==> src/rtl/trap_sequencer.sv <==
// Interrupt entry / MRET exit sequencer: drains the pipe, writes mepc/mcause, redirects fetch.
// Optional macro TRAP_VECTORED_EN enables mtvec vectored mode (mtvec[1:0]==2'b01).
module trap_sequencer (
  input  logic        clk,
  input  logic        rst,
  input  logic        interrupt_pending,
  input  logic [31:0] interrupt_cause,
  input  logic        mret_req,
  input  logic        pipe_idle,
  input  logic [31:0] current_pc,
  input  logic [31:0] mtvec,
  input  logic [31:0] mepc,
  output logic        stall,
  output logic        flush,
  output logic        pc_redirect,
  output logic [31:0] redirect_pc,
  output logic        csr_we,
  output logic [31:0] mepc_wdata,
  output logic [31:0] mcause_wdata,
  output logic        trap_enter,
  output logic        trap_exit,
  output logic        interrupt_taken,
  output logic        busy
);

  localparam int unsigned XLEN = 32;

  typedef enum logic [2:0] {
    IDLE   = 3'd0,
    DRAIN  = 3'd1,
    SAVE   = 3'd2,
    VECTOR = 3'd3,
    RETURN = 3'd4
  } state_t;

  state_t state;
  state_t state_next;

  logic [XLEN-1:0] vector_base;
  logic [XLEN-1:0] vector_pc;
  logic [XLEN-1:0] return_pc;
  logic [XLEN-1:0] capture_pc;
  logic            unused_low_bits;

  assign vector_base     = {mtvec[31:2], 2'b00};
  assign return_pc       = {mepc[31:2], 2'b00};
  assign capture_pc      = {current_pc[31:2], 2'b00};
  assign unused_low_bits = ^{mtvec[1:0], mepc[1:0], current_pc[1:0]};

  // mcause_wdata holds the latched cause during SAVE, which is when VECTOR's target is computed.
`ifdef TRAP_VECTORED_EN
  always_comb begin
    vector_pc = vector_base;
    if (mtvec[1:0] == 2'b01) begin
      vector_pc = vector_base + XLEN'({mcause_wdata[4:0], 2'b00});
    end
  end
`else
  assign vector_pc = vector_base;
`endif

  // MRET outranks a simultaneous interrupt; a withdrawn request abandons the drain.
  always_comb begin
    state_next = state;
    case (state)
      IDLE: begin
        if (mret_req) begin
          state_next = RETURN;
        end else if (interrupt_pending) begin
          state_next = DRAIN;
        end
      end
      DRAIN: begin
        if (!interrupt_pending) begin
          state_next = IDLE;
        end else if (pipe_idle) begin
          state_next = SAVE;
        end
      end
      SAVE:    state_next = VECTOR;
      VECTOR:  state_next = IDLE;
      RETURN:  state_next = IDLE;
      default: state_next = IDLE;
    endcase
  end

  // Outputs are registered from the next state so each one is a clean Moore decode.
  always_ff @(posedge clk or posedge rst) begin
    if (rst) begin
      state           <= IDLE;
      stall           <= 1'b0;
      flush           <= 1'b0;
      pc_redirect     <= 1'b0;
      redirect_pc     <= '0;
      csr_we          <= 1'b0;
      mepc_wdata      <= '0;
      mcause_wdata    <= '0;
      trap_enter      <= 1'b0;
      trap_exit       <= 1'b0;
      interrupt_taken <= 1'b0;
      busy            <= 1'b0;
    end else begin
      state           <= state_next;
      stall           <= (state_next == DRAIN) || (state_next == SAVE) || (state_next == VECTOR);
      flush           <= (state_next == VECTOR) || (state_next == RETURN);
      pc_redirect     <= (state_next == VECTOR) || (state_next == RETURN);
      csr_we          <= (state_next == SAVE);
      trap_enter      <= (state_next == SAVE);
      interrupt_taken <= (state_next == SAVE);
      trap_exit       <= (state_next == RETURN);
      busy            <= (state_next != IDLE);

      if (state_next == SAVE) begin
        mepc_wdata   <= capture_pc;
        mcause_wdata <= interrupt_cause;
      end else begin
        mepc_wdata   <= '0;
        mcause_wdata <= '0;
      end

      case (state_next)
        VECTOR:  redirect_pc <= vector_pc;
        RETURN:  redirect_pc <= return_pc;
        default: redirect_pc <= '0;
      endcase
    end
  end

endmodule

==> config.mk <==
export PLATFORM = asap7
export DESIGN_NAME = trap_sequencer
export DESIGN_NICKNAME = d
export VERILOG_FILES = /design/src/rtl/trap_sequencer.sv
export SDC_FILE = /design/constraint.sdc
export NUM_CORES = 1
export LEC_CHECK = 0
export ABC_AREA = 1
export BUFFER_PORTS_ARGS = -buffer_cell BUFx4_ASAP7_75t_R
export CAP_MARGIN = 20
export CORE_MARGIN = 2.5
export CORE_UTILIZATION = 45
export CORNER = TC
export DETAILED_ROUTE_END_ITERATION = 6
export GPL_TIMING_DRIVEN = 0
export PLACE_DENSITY = 0.78
export SKIP_CTS_REPAIR_TIMING = 1
export SYNTH_ARGS = -nofsm -noshare
export SYNTH_HDL_FRONTEND = slang
export SYNTH_SLANG_ARGS = --single-unit
==> constraint.sdc <==
# times in ps, capacitances in fF
create_clock -name clk -period 760 [get_ports clk]
set_input_delay 228 -clock clk [delete_from_list [all_inputs] [get_ports clk]]
set_output_delay 228 -clock clk [all_outputs]
set_load 0.5 [all_outputs]
==> asap7_excerpts/config.mk <==
# From asap7/config.mk (excerpt)
# The design's config.mk overrides what is set with ?=.
export DONT_USE_CELLS          = *x1p*_ASAP7* *xp*_ASAP7*
export DONT_USE_CELLS          += SDF* ICG*
export IO_PLACER_H             ?= M4
export IO_PLACER_V             ?= M5
export MIN_ROUTING_LAYER       ?= M2
export MIN_CLK_ROUTING_LAYER   ?= M4
export MAX_ROUTING_LAYER       ?= M7
==> asap7_excerpts/tech.lef <==
# From asap7/lef/asap7_tech_1x_201209.lef (excerpt)
LAYER M2
  TYPE ROUTING ;
  DIRECTION HORIZONTAL ;
  WIDTH 0.018 ;
  PITCH 0.045 0.036 ;
END M2
LAYER M3
  TYPE ROUTING ;
  DIRECTION VERTICAL ;
  PITCH 0.036 ;
  WIDTH 0.018 ;
END M3
LAYER M4
  TYPE ROUTING ;
  DIRECTION HORIZONTAL ;
  PITCH 0.048 ;
  WIDTH 0.024 ;
END M4
LAYER M5
  TYPE ROUTING ;
  DIRECTION VERTICAL ;
  PITCH 0.048 ;
  WIDTH 0.024 ;
END M5
LAYER M6
  TYPE ROUTING ;
  DIRECTION HORIZONTAL ;
  PITCH 0.064 ;
  WIDTH 0.032 ;
END M6
LAYER M7
  TYPE ROUTING ;
  DIRECTION VERTICAL ;
  PITCH 0.064 ;
  WIDTH 0.032 ;
  TYPE ROUTING ;
  DIRECTION VERTICAL ;
END M7
# From asap7/lef/asap7sc7p5t_28_R_1x_220121a.lef (excerpt)
SITE asap7sc7p5t
  CLASS CORE ;
  SIZE 0.054 BY 0.270 ;
END asap7sc7p5t
==> asap7_excerpts/setRC.tcl <==
# From asap7/setRC.tcl (excerpt)
# kohm/um and fF/um, for estimates until the routed wires are extracted.
set_layer_rc -layer M2 -resistance 4.62311E-02 -capacitance 1.84542E-01
set_layer_rc -layer M3 -resistance 3.63251E-02 -capacitance 1.53955E-01
set_layer_rc -layer M4 -resistance 2.03083E-02 -capacitance 1.89434E-01
set_layer_rc -layer M5 -resistance 1.93005E-02 -capacitance 1.71593E-01
set_layer_rc -layer M6 -resistance 1.18619E-02 -capacitance 1.76146E-01
set_layer_rc -layer M7 -resistance 1.25311E-02 -capacitance 1.47030E-01
set_wire_rc -signal -resistance 3.23151E-02 -capacitance 1.73323E-01
set_wire_rc -clock -resistance 5.13971E-02 -capacitance 1.44549E-01
==> asap7_excerpts/cells.lib <==
/* Parts of the Liberty data used for synthesis and timing (excerpt, values as in the source).
   Cells: for some kinds of gate, the type with the most total area after synthesis of the first
   run. It also covers part of the worst setup path after synthesis of the first run. Delay tables
   are given for some arcs of that path, cut to the rows and columns near its slews and loads.
   Further tables are examples, with their first few index points only. All files have the units and
   conditions of the first. Everything else is left out. */
/* asap7/lib/NLDM/asap7sc7p5t_INVBUF_RVT_TT_nldm_220122.lib.gz */
library (asap7sc7p5t_INVBUF_RVT_TT_nldm_211120) {
  delay_model : table_lookup;
  capacitive_load_unit (1,ff);
  leakage_power_unit : "1pW";
  time_unit : "1ps";
  voltage_unit : "1V";
  input_threshold_pct_fall : 50;
  input_threshold_pct_rise : 50;
  nom_temperature : 25;
  nom_voltage : 0.7;
  output_threshold_pct_fall : 50;
  output_threshold_pct_rise : 50;
  slew_lower_threshold_pct_fall : 10;
  slew_lower_threshold_pct_rise : 10;
  slew_upper_threshold_pct_fall : 90;
  slew_upper_threshold_pct_rise : 90;
  operating_conditions (PVT_0P7V_25C) {
    process : 1;
    temperature : 25;
    voltage : 0.7;
  }
  lu_table_template (delay_template_7x7_x1) {
    variable_1 : input_net_transition;
    variable_2 : total_output_net_capacitance;
  }
  cell (BUFx6f_ASAP7_75t_R) {
    area : 0.1458;
    pin (Y) {
      direction : output;
      function : "A";
      timing () {
        related_pin : "A";
        timing_sense : positive_unate;
        timing_type : combinational;
        cell_rise (delay_template_7x7_x1) {
          index_1 ("40, 80");
          index_2 ("5.76, 11.52");
          values ( \
            "27.1907, 31.4782", \
            "34.1041, 38.4662" \
          );
        }
      }
    }
    pin (A) {
      direction : input;
      capacitance : 1.20287;
    }
  }
  cell (INVx1_ASAP7_75t_R) {
    area : 0.04374;
    leakage_power () {
      value : 51.1588;
    }
    pin (Y) {
      direction : output;
      function : "!A";
    }
    pin (A) {
      direction : input;
      capacitance : 0.619928;
    }
  }
  cell (INVx2_ASAP7_75t_R) {
    area : 0.05832;
    pin (Y) {
      direction : output;
      function : "!A";
      timing () {
        related_pin : "A";
        timing_sense : negative_unate;
        timing_type : combinational;
        cell_fall (delay_template_7x7_x1) {
          index_1 ("5, 10");
          index_2 ("2.88, 5.76, 11.52");
          values ( \
            "8.12161, 12.8499, 22.1735", \
            "9.83937, 14.5092, 23.8839" \
          );
        }
      }
    }
    pin (A) {
      direction : input;
      capacitance : 1.19281;
    }
  }
}
/* asap7/lib/NLDM/asap7sc7p5t_SEQ_RVT_TT_nldm_220123.lib */
library (asap7sc7p5t_SEQ_RVT_TT_nldm_220123) {
  power_lut_template (passive_power_template_7x1) {
    variable_1 : input_transition_time;
  }
  cell (DFFASRHQNx1_ASAP7_75t_R) {
    area : 0.37908;
    leakage_power () {
      value : 288.555;
    }
    pin (QN) {
      direction : output;
      function : "IQN";
    }
    pin (CLK) {
      direction : input;
      capacitance : 0.462899;
      internal_power () {
        when : "(!D * !RESETN * !SETN * !QN)";
        rise_power (passive_power_template_7x1) {
          index_1 ("5, 10, 20");
          values ( \
            "0.267014, 0.264108, 0.259228" \
          );
        }
      }
    }
    pin (D) {
      direction : input;
      capacitance : 0.561679;
    }
    pin (RESETN) {
      direction : input;
      capacitance : 0.73979;
    }
    pin (SETN) {
      direction : input;
      capacitance : 1.07945;
    }
    ff (IQN,IQNN) {
      clear : "!SETN";
      clocked_on : "CLK";
      next_state : "!D";
      preset : "!RESETN";
    }
  }
}
/* asap7/lib/NLDM/asap7sc7p5t_SIMPLE_RVT_TT_nldm_211120.lib.gz */
library (asap7sc7p5t_SIMPLE_RVT_TT_nldm_211120) {
  lu_table_template (delay_template_7x7_x1) {
    variable_1 : input_net_transition;
    variable_2 : total_output_net_capacitance;
  }
  power_lut_template (power_template_7x7_x1) {
    variable_1 : input_transition_time;
    variable_2 : total_output_net_capacitance;
  }
  cell (AND4x1_ASAP7_75t_R) {
    area : 0.10206;
    leakage_power () {
      value : 92.1278;
    }
    pin (Y) {
      direction : output;
      function : "(A * B * C * D)";
      timing () {
        related_pin : "A";
        timing_sense : positive_unate;
        timing_type : combinational;
        cell_rise (delay_template_7x7_x1) {
          index_1 ("10, 20");
          index_2 ("0.72, 1.44, 2.88");
          values ( \
            "27.5484, 31.7214, 38.6715", \
            "30.1695, 34.3027, 41.2806" \
          );
        }
      }
      internal_power () {
        related_pin : "D";
        rise_power (power_template_7x7_x1) {
          index_1 ("5, 10, 20");
          index_2 ("0.72, 1.44, 2.88");
          values ( \
            "0.0956356, 0.0990217, 0.103446", \
            "0.0926141, 0.0959057, 0.100256", \
            "0.0885776, 0.0917221, 0.0959376" \
          );
        }
      }
    }
    pin (A) {
      direction : input;
      capacitance : 0.59462;
    }
    pin (B) {
      direction : input;
      capacitance : 0.552521;
    }
    pin (C) {
      direction : input;
      capacitance : 0.549304;
    }
    pin (D) {
      direction : input;
      capacitance : 0.567779;
    }
  }
  cell (NOR2x2_ASAP7_75t_R) {
    area : 0.1458;
    pin (Y) {
      direction : output;
      function : "(!A * !B)";
      timing () {
        related_pin : "B";
        timing_sense : negative_unate;
        timing_type : combinational;
        cell_rise (delay_template_7x7_x1) {
          index_1 ("10, 20, 40");
          index_2 ("5.76, 11.52");
          values ( \
            "18.6496, 29.9308", \
            "21.7877, 33.1574", \
            "27.949, 39.6375" \
          );
        }
      }
    }
    pin (A) {
      direction : input;
      capacitance : 1.93079;
    }
    pin (B) {
      direction : input;
      capacitance : 2.05083;
    }
  }
}
Yosys cells after proc, flatten, opt, wreduce, memory -nomap -nowiden
Cells that the tools add are included.
Widths: inputs -> output; s select.
- bits in registers: 104
- bits of input ports: 133
- output and inout bits: 104
- logic and storage cells: 28
- equality and inequality tests: 6
- muxes and demuxes: 8
- reduce and logical (&&, ||, !) cells: 5
- operators with widths (cell ; number):
    $mux 32 ; 2
    $pmux 32 s2 ; 1
    $mux 3 ; 4
    $eq 3x2->1 const B ; 3
    $pmux 3 s3 ; 1
    $eq 3x1->1 const B ; 2
    $eq 3x3->1 const B ; 1
    $logic_not 3->1 ; 1
    $logic_or 1x1->1 ; 3
    $reduce_bool 3->1 ; 1

Depth between registers and ports, before layout
Gate-level depths: netlist of the first run.
- word-level depth: 6
- mapped depth: 5
- gate-level depth less buffers: 4

Worst setup path after synthesis of the first run
Ideal clock, no wire load.
- path type: input to register
- start: input interrupt_pending
- end: register mcause_wdata[0]
- setup time: 22.4 ps
- arrival: 319.7 ps
- required time: 737.6 ps
- setup slack: 417.9 ps
- stages on the path: 4
- buffers on the path: 1
- cell sequence: INVx2 -> NOR2x2 -> BUFx6f -> AND4x1
- cells in the longest elaborated chain, start to end: 5
- elaborated cells between the ends (all ways): 6
- classes of those cells: 1 x eq/ne; 5 x mux
- RTL lines (element ; line ; source):
    from (decl) ; 6 ; input logic interrupt_pending,
    $mux 3 ; 69 ; end else if (interrupt_pending) begin
    $mux 3 ; 67 ; if (mret_req) begin
    $pmux 3 s3 (*) ; 65 ; case (state)
    $eq 3x2->1 (*) ; 113 ; if (state_next == SAVE) begin
    $mux 32 (*) ; 113 ;
    to (signal assigned) ; 115 ; mcause_wdata <= interrupt_cause;
    to (decl) ; 19 ; output logic [31:0] mcause_wdata,
Every way passes the cells marked *; elsewhere a longest branch is shown, timed or not.

The excerpt's cells in the synthesized netlist of the first run
- instances and area (cell ; number ; area of all instances (um^2)):
    DFFASRHQNx1 ; 99 ; 37.529
    AND4x1 ; 62 ; 6.328
    INVx1 ; 131 ; 5.730
    BUFx6f ; 9 ; 1.312
    NOR2x2 ; 2 ; 0.292
    INVx2 ; 1 ; 0.058
    types not in the excerpt (12) ; 100 ; 10.702
    total ; 404 ; 61.950

Slew, load and delay along the worst setup path after synthesis of the first run
Ideal clock, no wire load.
- path type: input to register
- arrival at the input port: 228.0 ps
- arcs (cell ; timing arc ; edges ; input transition (ps) ; load (fF) ; arc delay (ps) ; output arrival (ps)):
    INVx2 ; A -> Y ; rise -> fall ; 0.0 ; 3.00 ; 6.6 ; 234.6
    NOR2x2 ; B -> Y ; fall -> rise ; 10.5 ; 10.37 ; 27.9 ; 262.5
    BUFx6f ; A -> Y ; rise -> rise ; 52.3 ; 5.93 ; 29.4 ; 291.9
    AND4x1 ; A -> Y ; rise -> rise ; 14.4 ; 0.56 ; 27.8 ; 319.7
- arrival: 319.7 ps
- required time: 737.6 ps
- setup slack: 417.9 ps

==> impl_metrics.prom, run 1 <==
# TYPE chip_impl_metric gauge
chip_impl_metric{name="drt-initial-drc-count",unit=""} 88
chip_impl_info{name="worstSetupEndpointType",value="output port"} 1
chip_impl_info{name="synth.most_common_cell",value="INVx1_ASAP7_75t_R"} 1
chip_impl_metric{name="synthToLayoutAreaGrowth",unit="%"} 52.0
chip_impl_metric{name="grt_first_pass_wirelength",unit="µm"} 2550
chip_impl_metric{name="count_of_mapped_cells_out_of_synthesis",unit=""} 404
chip_impl_metric{name="gp_congestion",unit=""} 0.526
chip_impl_info{name="outcome",value="complete, no violations"} 1
chip_impl_info{name="worst_hold_path_type",value="reg -> reg"} 1
chip_impl_metric{name="dieHeight",unit="µm"} 16.7
chip_impl_metric{name="post-synth-top-area-fraction",unit=""} 0.606
chip_impl_metric{name="wl",unit="µm"} 1720
chip_impl_metric{name="layout-drive-gt1-share",unit=""} 0.386
chip_impl_metric{name="grt_pass1_vias",unit=""} 4468
chip_impl_metric{name="die_width",unit="µm"} 16.7
chip_impl_metric{name="start_util",unit=""} 0.468
chip_impl_metric{name="vias",unit=""} 4516
chip_impl_metric{name="fmaxAchievable",unit="MHz"} 2420
chip_impl_metric{name="cts-buffers-inserted",unit=""} 9
chip_impl_metric{name="cap_viol_max_count",unit=""} 0
chip_impl_info{name="critical_path.startpoint_type",value="flop"} 1
chip_impl_metric{name="final.period_utilization",unit=""} 0.544
chip_impl_metric{name="crit_required",unit="ps"} 532
chip_impl_metric{name="m3_length",unit="µm"} 691
chip_impl_metric{name="dp_hpwl",unit="µm"} 1530
chip_impl_info{name="grt_setup_unrepaired",value="false"} 1
chip_impl_info{name="yosysTopAreaCell",value="DFFASRHQNx1_ASAP7_75t_R"} 1
chip_impl_metric{name="nets",unit=""} 876
chip_impl_metric{name="die_area",unit="µm²"} 280
chip_impl_metric{name="drtAntennaViolNets",unit=""} 0
chip_impl_metric{name="hold_viol_final",unit=""} 0
chip_impl_metric{name="worstPathMaxFanout",unit=""} 3
chip_impl_metric{name="design.portCount",unit=""} 237
chip_impl_metric{name="worst_slew_pin_slew",unit="ps"} 65.6
chip_impl_metric{name="final-seq-area",unit="µm²"} 37.5
chip_impl_metric{name="multi_input_area",unit="µm²"} 14.6
chip_impl_metric{name="synth.ff_latch_count",unit=""} 99
chip_impl_metric{name="clk_latency",unit="ps"} 64
chip_impl_info{name="crit_type",value="reg -> out"} 1
chip_impl_metric{name="drv_slew",unit=""} 0
chip_impl_metric{name="peak_supply_drop",unit="µV"} 1640
chip_impl_metric{name="ys_async_sr_fraction",unit=""} 1.00
chip_impl_info{name="synth.area.top_cells",value="DFFASRHQNx1_ASAP7_75t_R 61%, AND4x1_ASAP7_75t_R 10%, INVx1_ASAP7_75t_R 9.2%"} 1
chip_impl_metric{name="setup_total_negative_slack",unit="ps"} 0
chip_impl_metric{name="grt_max_degree",unit=""} 51
chip_impl_metric{name="drcViolationCount",unit=""} 0
chip_impl_metric{name="static-leakage-power",unit="µW"} 0.0782
chip_impl_info{name="post_synth_most_frequent_cells",value="131 x INVx1_ASAP7_75t_R, 99 x DFFASRHQNx1_ASAP7_75t_R, 62 x AND4x1_ASAP7_75t_R"} 1
chip_impl_metric{name="netlist-cell-type-count",unit=""} 18
chip_impl_metric{name="cts-htree-levels",unit=""} 3
chip_impl_info{name="cts_tree",value="built"} 1
chip_impl_metric{name="cts_sinks",unit=""} 99
chip_impl_metric{name="vias_per_cell",unit=""} 5.43
chip_impl_metric{name="detailroute.wirelength.m4",unit="µm"} 397
chip_impl_metric{name="worst_ep_arrival_time",unit="ps"} 186
chip_impl_metric{name="clock_skew",unit="ps"} 3.91
chip_impl_metric{name="filler_cell_count",unit=""} 674
chip_impl_metric{name="ant_cells",unit=""} 0
chip_impl_metric{name="route.layer.m2.wl",unit="µm"} 447
chip_impl_metric{name="syn-cell-area",unit="µm²"} 62.0
chip_impl_metric{name="port-buffer-count",unit=""} 225
chip_impl_metric{name="power-per-cell-area",unit="nW/µm²"} 4660
chip_impl_metric{name="postLayoutCoreUtil",unit=""} 0.712
chip_impl_metric{name="clock_path_buffers",unit=""} 2
chip_impl_metric{name="finalSetupViolCount",unit=""} 0
chip_impl_info{name="most_used_flip_flop_cell_after_synthesis",value="DFFASRHQNx1_ASAP7_75t_R"} 1
chip_impl_metric{name="clk_pin_slew_worst_paths",unit="ps"} 27
chip_impl_metric{name="max_transition_margin",unit=""} 0.795
chip_impl_metric{name="track_usage",unit=""} 0.0747
chip_impl_metric{name="first_pass_iters",unit=""} 4
chip_impl_metric{name="grt-ovfl-total",unit=""} 0
chip_impl_metric{name="period_needed",unit="ps"} 414
chip_impl_metric{name="row_count",unit=""} 42
chip_impl_metric{name="per_instance_average_area_after_synthesis",unit="µm²"} 0.153
chip_impl_info{name="uppermost_layer_routed",value="M5"} 1
chip_impl_info{name="clock_tree.root_cell",value="BUFx4_ASAP7_75t_R"} 1
chip_impl_metric{name="synth.yosys.seq_area_share",unit=""} 0.606
chip_impl_metric{name="per_cell_routed_wire_length",unit="µm"} 2.07
chip_impl_metric{name="core_area",unit="µm²"} 132
chip_impl_metric{name="yosys_warnings",unit=""} 1
## cells in the final DEF, fill, tap and decap left out
cell | netlist | routed
BUFx4_ASAP7_75t_R | 0 | 234
INVx1_ASAP7_75t_R | 131 | 130
DFFASRHQNx1_ASAP7_75t_R | 99 | 99
TIEHIx1_ASAP7_75t_R | 1 | 99
AND4x1_ASAP7_75t_R | 62 | 62
OAI21x1_ASAP7_75t_R | 33 | 33
NAND2x1_ASAP7_75t_R | 30 | 30
BUFx2_ASAP7_75t_R | 13 | 14
BUFx6f_ASAP7_75t_R | 9 | 9
NAND2x2_ASAP7_75t_R | 7 | 7
BUFx3_ASAP7_75t_R | 7 | 7
BUFx12f_ASAP7_75t_R | 4 | 4
INVx3_ASAP7_75t_R | 0 | 4
TIELOx1_ASAP7_75t_R | 1 | 4
NOR2x2_ASAP7_75t_R | 2 | 2
INVx4_ASAP7_75t_R | 0 | 2
BUFx24_ASAP7_75t_R | 0 | 2
AND2x6_ASAP7_75t_R | 1 | 1
INVx2_ASAP7_75t_R | 1 | 1
NOR2x1_ASAP7_75t_R | 1 | 1
OR2x2_ASAP7_75t_R | 1 | 1
NAND3x1_ASAP7_75t_R | 1 | 1
INVx5_ASAP7_75t_R | 0 | 1
## worst max-delay path, cell delays in order, from the launching register on
cell and delay (ps):
DFFASRHQNx1_ASAP7_75t_R 79, INVx1_ASAP7_75t_R 16, BUFx4_ASAP7_75t_R 26
## routing by layer
metal / GRT usage / up-vias
M6: 0 / 0
M3: 0.131 / 371
M2: 0.115 / 2248
M4: 0.0810 / 116
M1: - / 1781
M5: 0.0496 / 0
M7: 0 / -
## through the flow
stage / cells / total power (µW) / area, µm² / worst slack, ps / hold WS (ps)
2_1_floorplan: 505 / 283 / 66.4 / 269 / 88.0
3_3_place_gp: 814 / 364 / 91.8 / 188 / 94.1
3_5_place_dp: 816 / 368 / 92.7 / 376 / 94.4
4_1_cts: 832 / 443 / 94.2 / 342 / 94.9
5_1_grt: 832 / 457 / 94.2 / 335 / 98.6
6_report: 832 / 439 / 94.2 / 346 / 93.5
## registers in the layout, indices dropped and copies added, names as in the netlist
register,count
mcause_wdata,32
mepc_wdata,30
redirect_pc,30
state,3
busy,1
interrupt_taken,1
pc_redirect,1
stall,1
## power breakdown
group / total [µW] / leakage [µW] / switching [µW] / internal (µW)
clock network: 77.2 / 0.00171 / 50.7 / 26.5
logic: 209 / 0.0620 / 102 / 108
registers: 152 / 0.0145 / 10.4 / 142
## kinds of logic after synthesis
| kind of cell | synth area share |
|---|---|
| buffers and inverters | 0.157 |
| and+or+nand+nor | 0.174 |
| DFF | 0.606 |
| AOI/OAI and AO/OA | 0.0621 |
| other | 0.00141 |
## layout make-up
type                       count  share of cell area
clock buffer                  10              0.0105
multi-input combinational    138               0.155
tie                          103              0.0478
timing repair buffer         227               0.253
clock inverter                 6             0.00526
tap                           84              0.0260
buffer                        33              0.0416
inverter                     132              0.0618
sequential                    99               0.399
## worst paths after layout
| kind | from | endpoint | slack [ps] | depth (start not counted) |
|---|---|---|---|---|
| max | state[2] | trap_exit | 346 | 2 |
| min | state[1] | state[0] | 94 | 3 |
| max reg2reg | state[1] | redirect_pc[14] | 554 | 5 |
| min reg2reg | state[1] | state[0] | 94 | 3 |
| max in group asynchronous | rst | redirect_pc[26] | 532 | 3 |
| min in group asynchronous | rst | redirect_pc[14] | 165 | 2 |
Power figures use the tool's default switching activity.
==> inputs of run 2 (changes only) <==
Settings changed: CORE_UTILIZATION 45 to 43.
Clock period 760 ps to 380 ps, I/O delays scaled along.
==> run 2 against run 1 <==
  * Cell count up 0.12%
  * Utilization down 3.3 points
  * Global-route usage about the same
  * Routed wire length up 3.1%
  * Via count up 2.2%
  * First-iteration DRC count up 23%
  * Clock skew about the same
  * Non-clock buffer count unchanged
  * Sequential power up 100%
  * Register-to-register slack worse by 380 ps
  * Cell area about the same
  * Critical path type unchanged
  * Largest power group unchanged
  * Highest routed layer unchanged
==> impl_metrics.prom, run 2 (same netlist as run 1, synthesis figures left out) <==
# TYPE chip_impl_metric gauge
chip_impl_info{name="grt_setup_unrepaired",value="false"} 1
chip_impl_metric{name="row_count",unit=""} 43
chip_impl_metric{name="core_area",unit="µm²"} 139
chip_impl_metric{name="clk_pin_slew_worst_paths",unit="ps"} 28
chip_impl_metric{name="vias",unit=""} 4616
chip_impl_metric{name="drt-initial-drc-count",unit=""} 108
chip_impl_metric{name="die_width",unit="µm"} 17.0
chip_impl_metric{name="worst_ep_arrival_time",unit="ps"} 187
chip_impl_info{name="crit_type",value="reg -> out"} 1
chip_impl_metric{name="power-per-cell-area",unit="nW/µm²"} 9460
chip_impl_metric{name="clock_path_buffers",unit=""} 2
chip_impl_info{name="critical_path.startpoint_type",value="flop"} 1
chip_impl_metric{name="max_transition_margin",unit=""} 0.679
chip_impl_metric{name="clk_latency",unit="ps"} 65
chip_impl_metric{name="static-leakage-power",unit="µW"} 0.0781
chip_impl_metric{name="drtAntennaViolNets",unit=""} 0
chip_impl_info{name="mostFrequentLayoutCell",value="BUFx4_ASAP7_75t_R"} 1
chip_impl_metric{name="layout-drive-gt1-share",unit=""} 0.386
chip_impl_metric{name="vias_per_cell",unit=""} 5.54
chip_impl_metric{name="largest_register_ffs",unit=""} 32
chip_impl_metric{name="cap_viol_max_count",unit=""} 0
chip_impl_metric{name="worst_slew_pin_slew",unit="ps"} 103
chip_impl_metric{name="hold_viol_final",unit=""} 0
chip_impl_metric{name="grt_first_pass_wirelength",unit="µm"} 2610
chip_impl_metric{name="cts_sinks",unit=""} 99
chip_impl_info{name="clock_tree.root_cell",value="BUFx4_ASAP7_75t_R"} 1
chip_impl_metric{name="cts-htree-levels",unit=""} 3
chip_impl_metric{name="finalSetupViolCount",unit=""} 0
chip_impl_metric{name="first_pass_iters",unit=""} 4
chip_impl_metric{name="ant_cells",unit=""} 0
chip_impl_metric{name="filler_cell_count",unit=""} 707
chip_impl_metric{name="drcViolationCount",unit=""} 0
chip_impl_metric{name="final-seq-area",unit="µm²"} 37.5
chip_impl_metric{name="nets",unit=""} 876
chip_impl_metric{name="grt_pass1_vias",unit=""} 4684
chip_impl_metric{name="worstPathMaxFanout",unit=""} 3
chip_impl_info{name="largest_register_by_flop_count",value="mcause_wdata"} 1
chip_impl_info{name="cts_tree",value="built"} 1
chip_impl_metric{name="dieHeight",unit="µm"} 17.0
chip_impl_metric{name="port-buffer-count",unit=""} 225
chip_impl_info{name="worstSetupEndpointType",value="output port"} 1
chip_impl_metric{name="crit_required",unit="ps"} 266
chip_impl_metric{name="final.period_utilization",unit=""} 0.792
chip_impl_info{name="worst_hold_path_type",value="in -> reg"} 1
chip_impl_info{name="outcome",value="complete, no violations"} 1
chip_impl_metric{name="dp_hpwl",unit="µm"} 1560
chip_impl_metric{name="final_instance_count_excl_fillers",unit=""} 833
chip_impl_metric{name="numPlacedInstances",unit=""} 818
chip_impl_info{name="reg.largest.list",value="mcause_wdata (32), mepc_wdata (30), redirect_pc (30)"} 1
chip_impl_metric{name="die_area",unit="µm²"} 289
chip_impl_metric{name="per_cell_routed_wire_length",unit="µm"} 2.13
chip_impl_metric{name="clock_skew",unit="ps"} 3.88
chip_impl_metric{name="synthToLayoutAreaGrowth",unit="%"} 52.0
chip_impl_metric{name="wl",unit="µm"} 1780
chip_impl_metric{name="track_usage",unit=""} 0.0743
chip_impl_metric{name="grt_max_degree",unit=""} 37
chip_impl_metric{name="postLayoutCoreUtil",unit=""} 0.679
chip_impl_metric{name="peak_supply_drop",unit="µV"} 4280
chip_impl_metric{name="cts-buffers-inserted",unit=""} 9
chip_impl_metric{name="gp_congestion",unit=""} 0.539
chip_impl_metric{name="period_needed",unit="ps"} 301
chip_impl_metric{name="grt-ovfl-total",unit=""} 0
chip_impl_metric{name="start_util",unit=""} 0.447
chip_impl_metric{name="drv_slew",unit=""} 0
chip_impl_metric{name="multi_input_area",unit="µm²"} 14.6
chip_impl_metric{name="design.portCount",unit=""} 237
chip_impl_info{name="leading_cell_types_in_the_layout_fill_and_taps_excluded",value="234 x BUFx4_ASAP7_75t_R, 130 x INVx1_ASAP7_75t_R, 99 x DFFASRHQNx1_ASAP7_75t_R, 99 x TIEHIx1_ASAP7_75t_R, 62 x AND4x1_ASAP7_75t_R"} 1
chip_impl_metric{name="fmaxAchievable",unit="MHz"} 3320
[run 2: changes by cell type in the layout (fill, tap and decap cells not counted), sizes merged]
cell  previous run  this run
BUF            270       272
INV            138       135
[run 2: cell type report]
type	instances	share of cell area
plain buffers	33	0.0417
flip-flops and latches	99	0.399
multi-input cells	138	0.155
inverters	132	0.0618
clock buffers	12	0.0146
repair buffers	227	0.251
clock inverters	3	0.00279
tie cells	103	0.0479
well taps	86	0.0266
[run 2: final timing paths]
path,startpoint,end,slack [ps],depth (start not counted)
min in group asynchronous,rst,mcause_wdata[11],70,2
min,current_pc[24],mepc_wdata[24],68,2
max in group asynchronous,rst,state[1],230,3
max reg2reg,state[1],redirect_pc[16],172,5
max,state[2],trap_exit,79,2
min reg2reg,state[1],busy,94,3
[run 2: report_power, final]
group / internal (µW) / switching, µW
sequential: 283 / 20.7
combinational: 214 / 204
clock: 69.2 / 98.9
total: 567 / 324
[run 2: critical path: stages, from the launching register on]
cell and delay, ps:
DFFASRHQNx1_ASAP7_75t_R 79, INVx1_ASAP7_75t_R 16, BUFx4_ASAP7_75t_R 26
[run 2: metal layers]
layer / track usage / vias to the layer above / wire length (µm)
M3: 0.125 / 375 / 694
M7: 0 / - / 0
M2: 0.123 / 2334 / 471
M6: 0 / 0 / 0
M1: - / 1780 / -
M4: 0.0743 / 127 / 397
M5: 0.0530 / 0 / 211
[run 2: metrics by stage]
step / setup WS [ps] / area, µm² / setup TNS [ps] / total power, µW / hold slack (ps)
finish: 79.0 / 94.1 / 0 / 891 / 67.9
global route: 68.8 / 94.1 / 0 / 930 / 62.3
CTS: 76.3 / 94.1 / 0 / 901 / 65.9
detailed placement: 112 / 92.5 / 0 / 737 / 95.0
global placement: -79.6 / 91.8 / -7666 / 728 / 93.2
floorplan: 3.49 / 66.4 / 0 / 566 / 88.0
==> inputs of run 3 (changes only) <==
Clock period 380 ps to 270 ps, I/O delays scaled along.
==> run 3 against run 2 <==
  * Routed wire length up 0.51%
  * Via count up 0.97%
  * Count of clock-buffer cells in the layout unchanged
  * Die area unchanged
  * Clock power up 48%
  * Utilization up 0.19 points
  * Register-to-register slack worse by 110 ps
  * Cell count up 0.24%
  * Critical endpoint is now trap_enter
  * Largest cell class unchanged
==> impl_metrics.prom, run 3 (same netlist as run 1, synthesis figures left out) <==
# TYPE chip_impl_metric gauge
chip_impl_info{name="outcome",value="complete, no violations"} 1
chip_impl_metric{name="cap_viol_max_count",unit=""} 0
chip_impl_metric{name="max_transition_margin",unit=""} 0.681
chip_impl_metric{name="route.layer.m2.wl",unit="µm"} 490
chip_impl_metric{name="die_area",unit="µm²"} 289
chip_impl_metric{name="critPathBufInv",unit=""} 3
chip_impl_metric{name="power-per-cell-area",unit="nW/µm²"} 13500
chip_impl_metric{name="vias_per_cell",unit=""} 5.58
chip_impl_metric{name="setup_total_negative_slack",unit="ps"} 0
chip_impl_info{name="worstSetupEndpointType",value="output port"} 1
chip_impl_metric{name="nets",unit=""} 877
chip_impl_info{name="grt_setup_unrepaired",value="true"} 1
chip_impl_metric{name="layout-drive-gt1-share",unit=""} 0.389
chip_impl_metric{name="die_width",unit="µm"} 17.0
chip_impl_metric{name="design.portCount",unit=""} 237
chip_impl_info{name="cp_cell_sequence",value="INVx2 > BUFx2 > BUFx4"} 1
chip_impl_metric{name="max_stage_delay",unit="ps"} 64
chip_impl_metric{name="fmaxAchievable",unit="MHz"} 3780
chip_impl_metric{name="dp_hpwl",unit="µm"} 1560
chip_impl_metric{name="clk_latency",unit="ps"} 66
chip_impl_metric{name="ant_cells",unit=""} 0
chip_impl_metric{name="finalSetupViolCount",unit=""} 0
chip_impl_metric{name="worst_slew_pin_slew",unit="ps"} 102
chip_impl_metric{name="postLayoutCoreUtil",unit=""} 0.681
chip_impl_metric{name="core_area",unit="µm²"} 139
chip_impl_metric{name="dieHeight",unit="µm"} 17.0
chip_impl_metric{name="drtAntennaViolNets",unit=""} 0
chip_impl_metric{name="fin_ws",unit="ps"} 5.65
chip_impl_info{name="mostFrequentLayoutCell",value="BUFx4_ASAP7_75t_R"} 1
chip_impl_metric{name="drcViolationCount",unit=""} 0
chip_impl_metric{name="drt-initial-drc-count",unit=""} 125
chip_impl_metric{name="worst_ep_arrival_time",unit="ps"} 183
chip_impl_metric{name="clock_path_buffers",unit=""} 2
chip_impl_metric{name="timing.hold.ws",unit="ps"} 33.9
chip_impl_metric{name="cts_sinks",unit=""} 99
chip_impl_metric{name="per_cell_routed_wire_length",unit="µm"} 2.14
chip_impl_metric{name="clock_skew",unit="ps"} 4.12
chip_impl_metric{name="gp_congestion",unit=""} 0.536
chip_impl_metric{name="dp_worst_setup_slack",unit="ps"} 33.9
chip_impl_metric{name="clk_pin_slew_worst_paths",unit="ps"} 29
chip_impl_info{name="critical_path.top_delay_family",value="flip-flops"} 1
chip_impl_metric{name="port-buffer-count",unit=""} 225
chip_impl_metric{name="grt_first_pass_wirelength",unit="µm"} 2610
chip_impl_metric{name="grt-ovfl-total",unit=""} 0
chip_impl_metric{name="peak_supply_drop",unit="µV"} 5300
chip_impl_metric{name="vias",unit=""} 4661
chip_impl_metric{name="detailroute.wirelength.m4",unit="µm"} 364
chip_impl_metric{name="cts-htree-levels",unit=""} 3
chip_impl_metric{name="grt_pass1_vias",unit=""} 4634
chip_impl_metric{name="start_util",unit=""} 0.447
chip_impl_info{name="leading_cell_types_in_the_layout_fill_and_taps_excluded",value="234 x BUFx4_ASAP7_75t_R, 129 x INVx1_ASAP7_75t_R, 99 x DFFASRHQNx1_ASAP7_75t_R, 99 x TIEHIx1_ASAP7_75t_R, 62 x AND4x1_ASAP7_75t_R"} 1
chip_impl_metric{name="cts-buffers-inserted",unit=""} 9
chip_impl_metric{name="period_needed",unit="ps"} 264
chip_impl_metric{name="r2r_slack",unit="ps"} 59
chip_impl_metric{name="multi_input_area",unit="µm²"} 14.6
chip_impl_metric{name="final-seq-area",unit="µm²"} 37.5
chip_impl_metric{name="total_power",unit="µW"} 1270
chip_impl_metric{name="final.period_utilization",unit=""} 0.979
chip_impl_info{name="largest_register_by_flop_count",value="mcause_wdata"} 1
chip_impl_metric{name="m3_length",unit="µm"} 731
chip_impl_metric{name="filler_cell_count",unit=""} 710
chip_impl_info{name="clock_tree.root_cell",value="BUFx4_ASAP7_75t_R"} 1
chip_impl_info{name="cts_tree",value="built"} 1
chip_impl_metric{name="largest_register_ffs",unit=""} 32
chip_impl_metric{name="crit_required",unit="ps"} 189
chip_impl_metric{name="drv_slew",unit=""} 0
chip_impl_info{name="worst_hold_path_type",value="in -> reg"} 1
chip_impl_info{name="crit_type",value="reg -> out"} 1
chip_impl_metric{name="track_usage",unit=""} 0.0745
chip_impl_metric{name="wl",unit="µm"} 1780
chip_impl_metric{name="first_pass_iters",unit=""} 3
chip_impl_metric{name="synthToLayoutAreaGrowth",unit="%"} 52.4
chip_impl_info{name="critical_path.startpoint_type",value="flop"} 1
chip_impl_info{name="reg.largest.list",value="mcause_wdata (32), mepc_wdata (30), redirect_pc (30)"} 1
chip_impl_metric{name="grt_max_degree",unit=""} 42
chip_impl_metric{name="hold_viol_final",unit=""} 0
chip_impl_metric{name="row_count",unit=""} 43
chip_impl_info{name="critical_path.slowest_cell",value="DFFASRHQNx1_ASAP7_75t_R"} 1
chip_impl_metric{name="worstPathMaxFanout",unit=""} 3
chip_impl_metric{name="static-leakage-power",unit="µW"} 0.0785
-- run 3: area by class of cell --
cell class	count	share of cell area
clock inverter	4	0.00402
multi-input combinational	138	0.155
buffer	32	0.0408
timing repair buffer	229	0.252
clock buffer	12	0.0148
tie	103	0.0477
sequential	99	0.398
tap	86	0.0266
inverter	132	0.0618
-- run 3: final timing paths --
check	start	to	depth (start not counted)
setup / recovery	interrupt_taken	trap_enter	3
hold / removal	interrupt_cause[13]	mcause_wdata[13]	2
setup reg to reg	state[2]	redirect_pc[27]	6
hold reg to reg	state[1]	busy	3
max in group asynchronous	rst	mepc_wdata[20]	4
min in group asynchronous	rst	redirect_pc[3]	2
-- run 3: worst reg2reg max path, stage delays in order (launching register included) --
cell and delay, ps:
DFFASRHQNx1_ASAP7_75t_R 68, BUFx3_ASAP7_75t_R 25, NAND2x2_ASAP7_75t_R 12, OR2x2_ASAP7_75t_R 27, BUFx6f_ASAP7_75t_R 23, BUFx12f_ASAP7_75t_R 24, OAI21x1_ASAP7_75t_R 16
-- run 3: per-layer routing --
layer | global-route usage | share of wire
M7 | 0 | 0
M6 | 0 | 0
M5 | 0.0499 | 0.11
M4 | 0.0663 | 0.20
M3 | 0.132 | 0.41
M2 | 0.125 | 0.27
-- run 3: where the power goes --
group	leakage [µW]	internal [µW]	switching, µW
Combinational	0.0618	305	291
Sequential	0.0145	399	27.9
Clock	0.00222	103	146
-- run 3: per-stage QoR --
| stage | cell area, µm² | instances |
|---|---|---|
| finish | 94.4 | 835 |
| global route | 94.4 | 835 |
| CTS | 94.3 | 834 |
| detailed placement | 92.5 | 818 |
| global placement | 91.9 | 816 |
| floorplan | 66.4 | 505 |
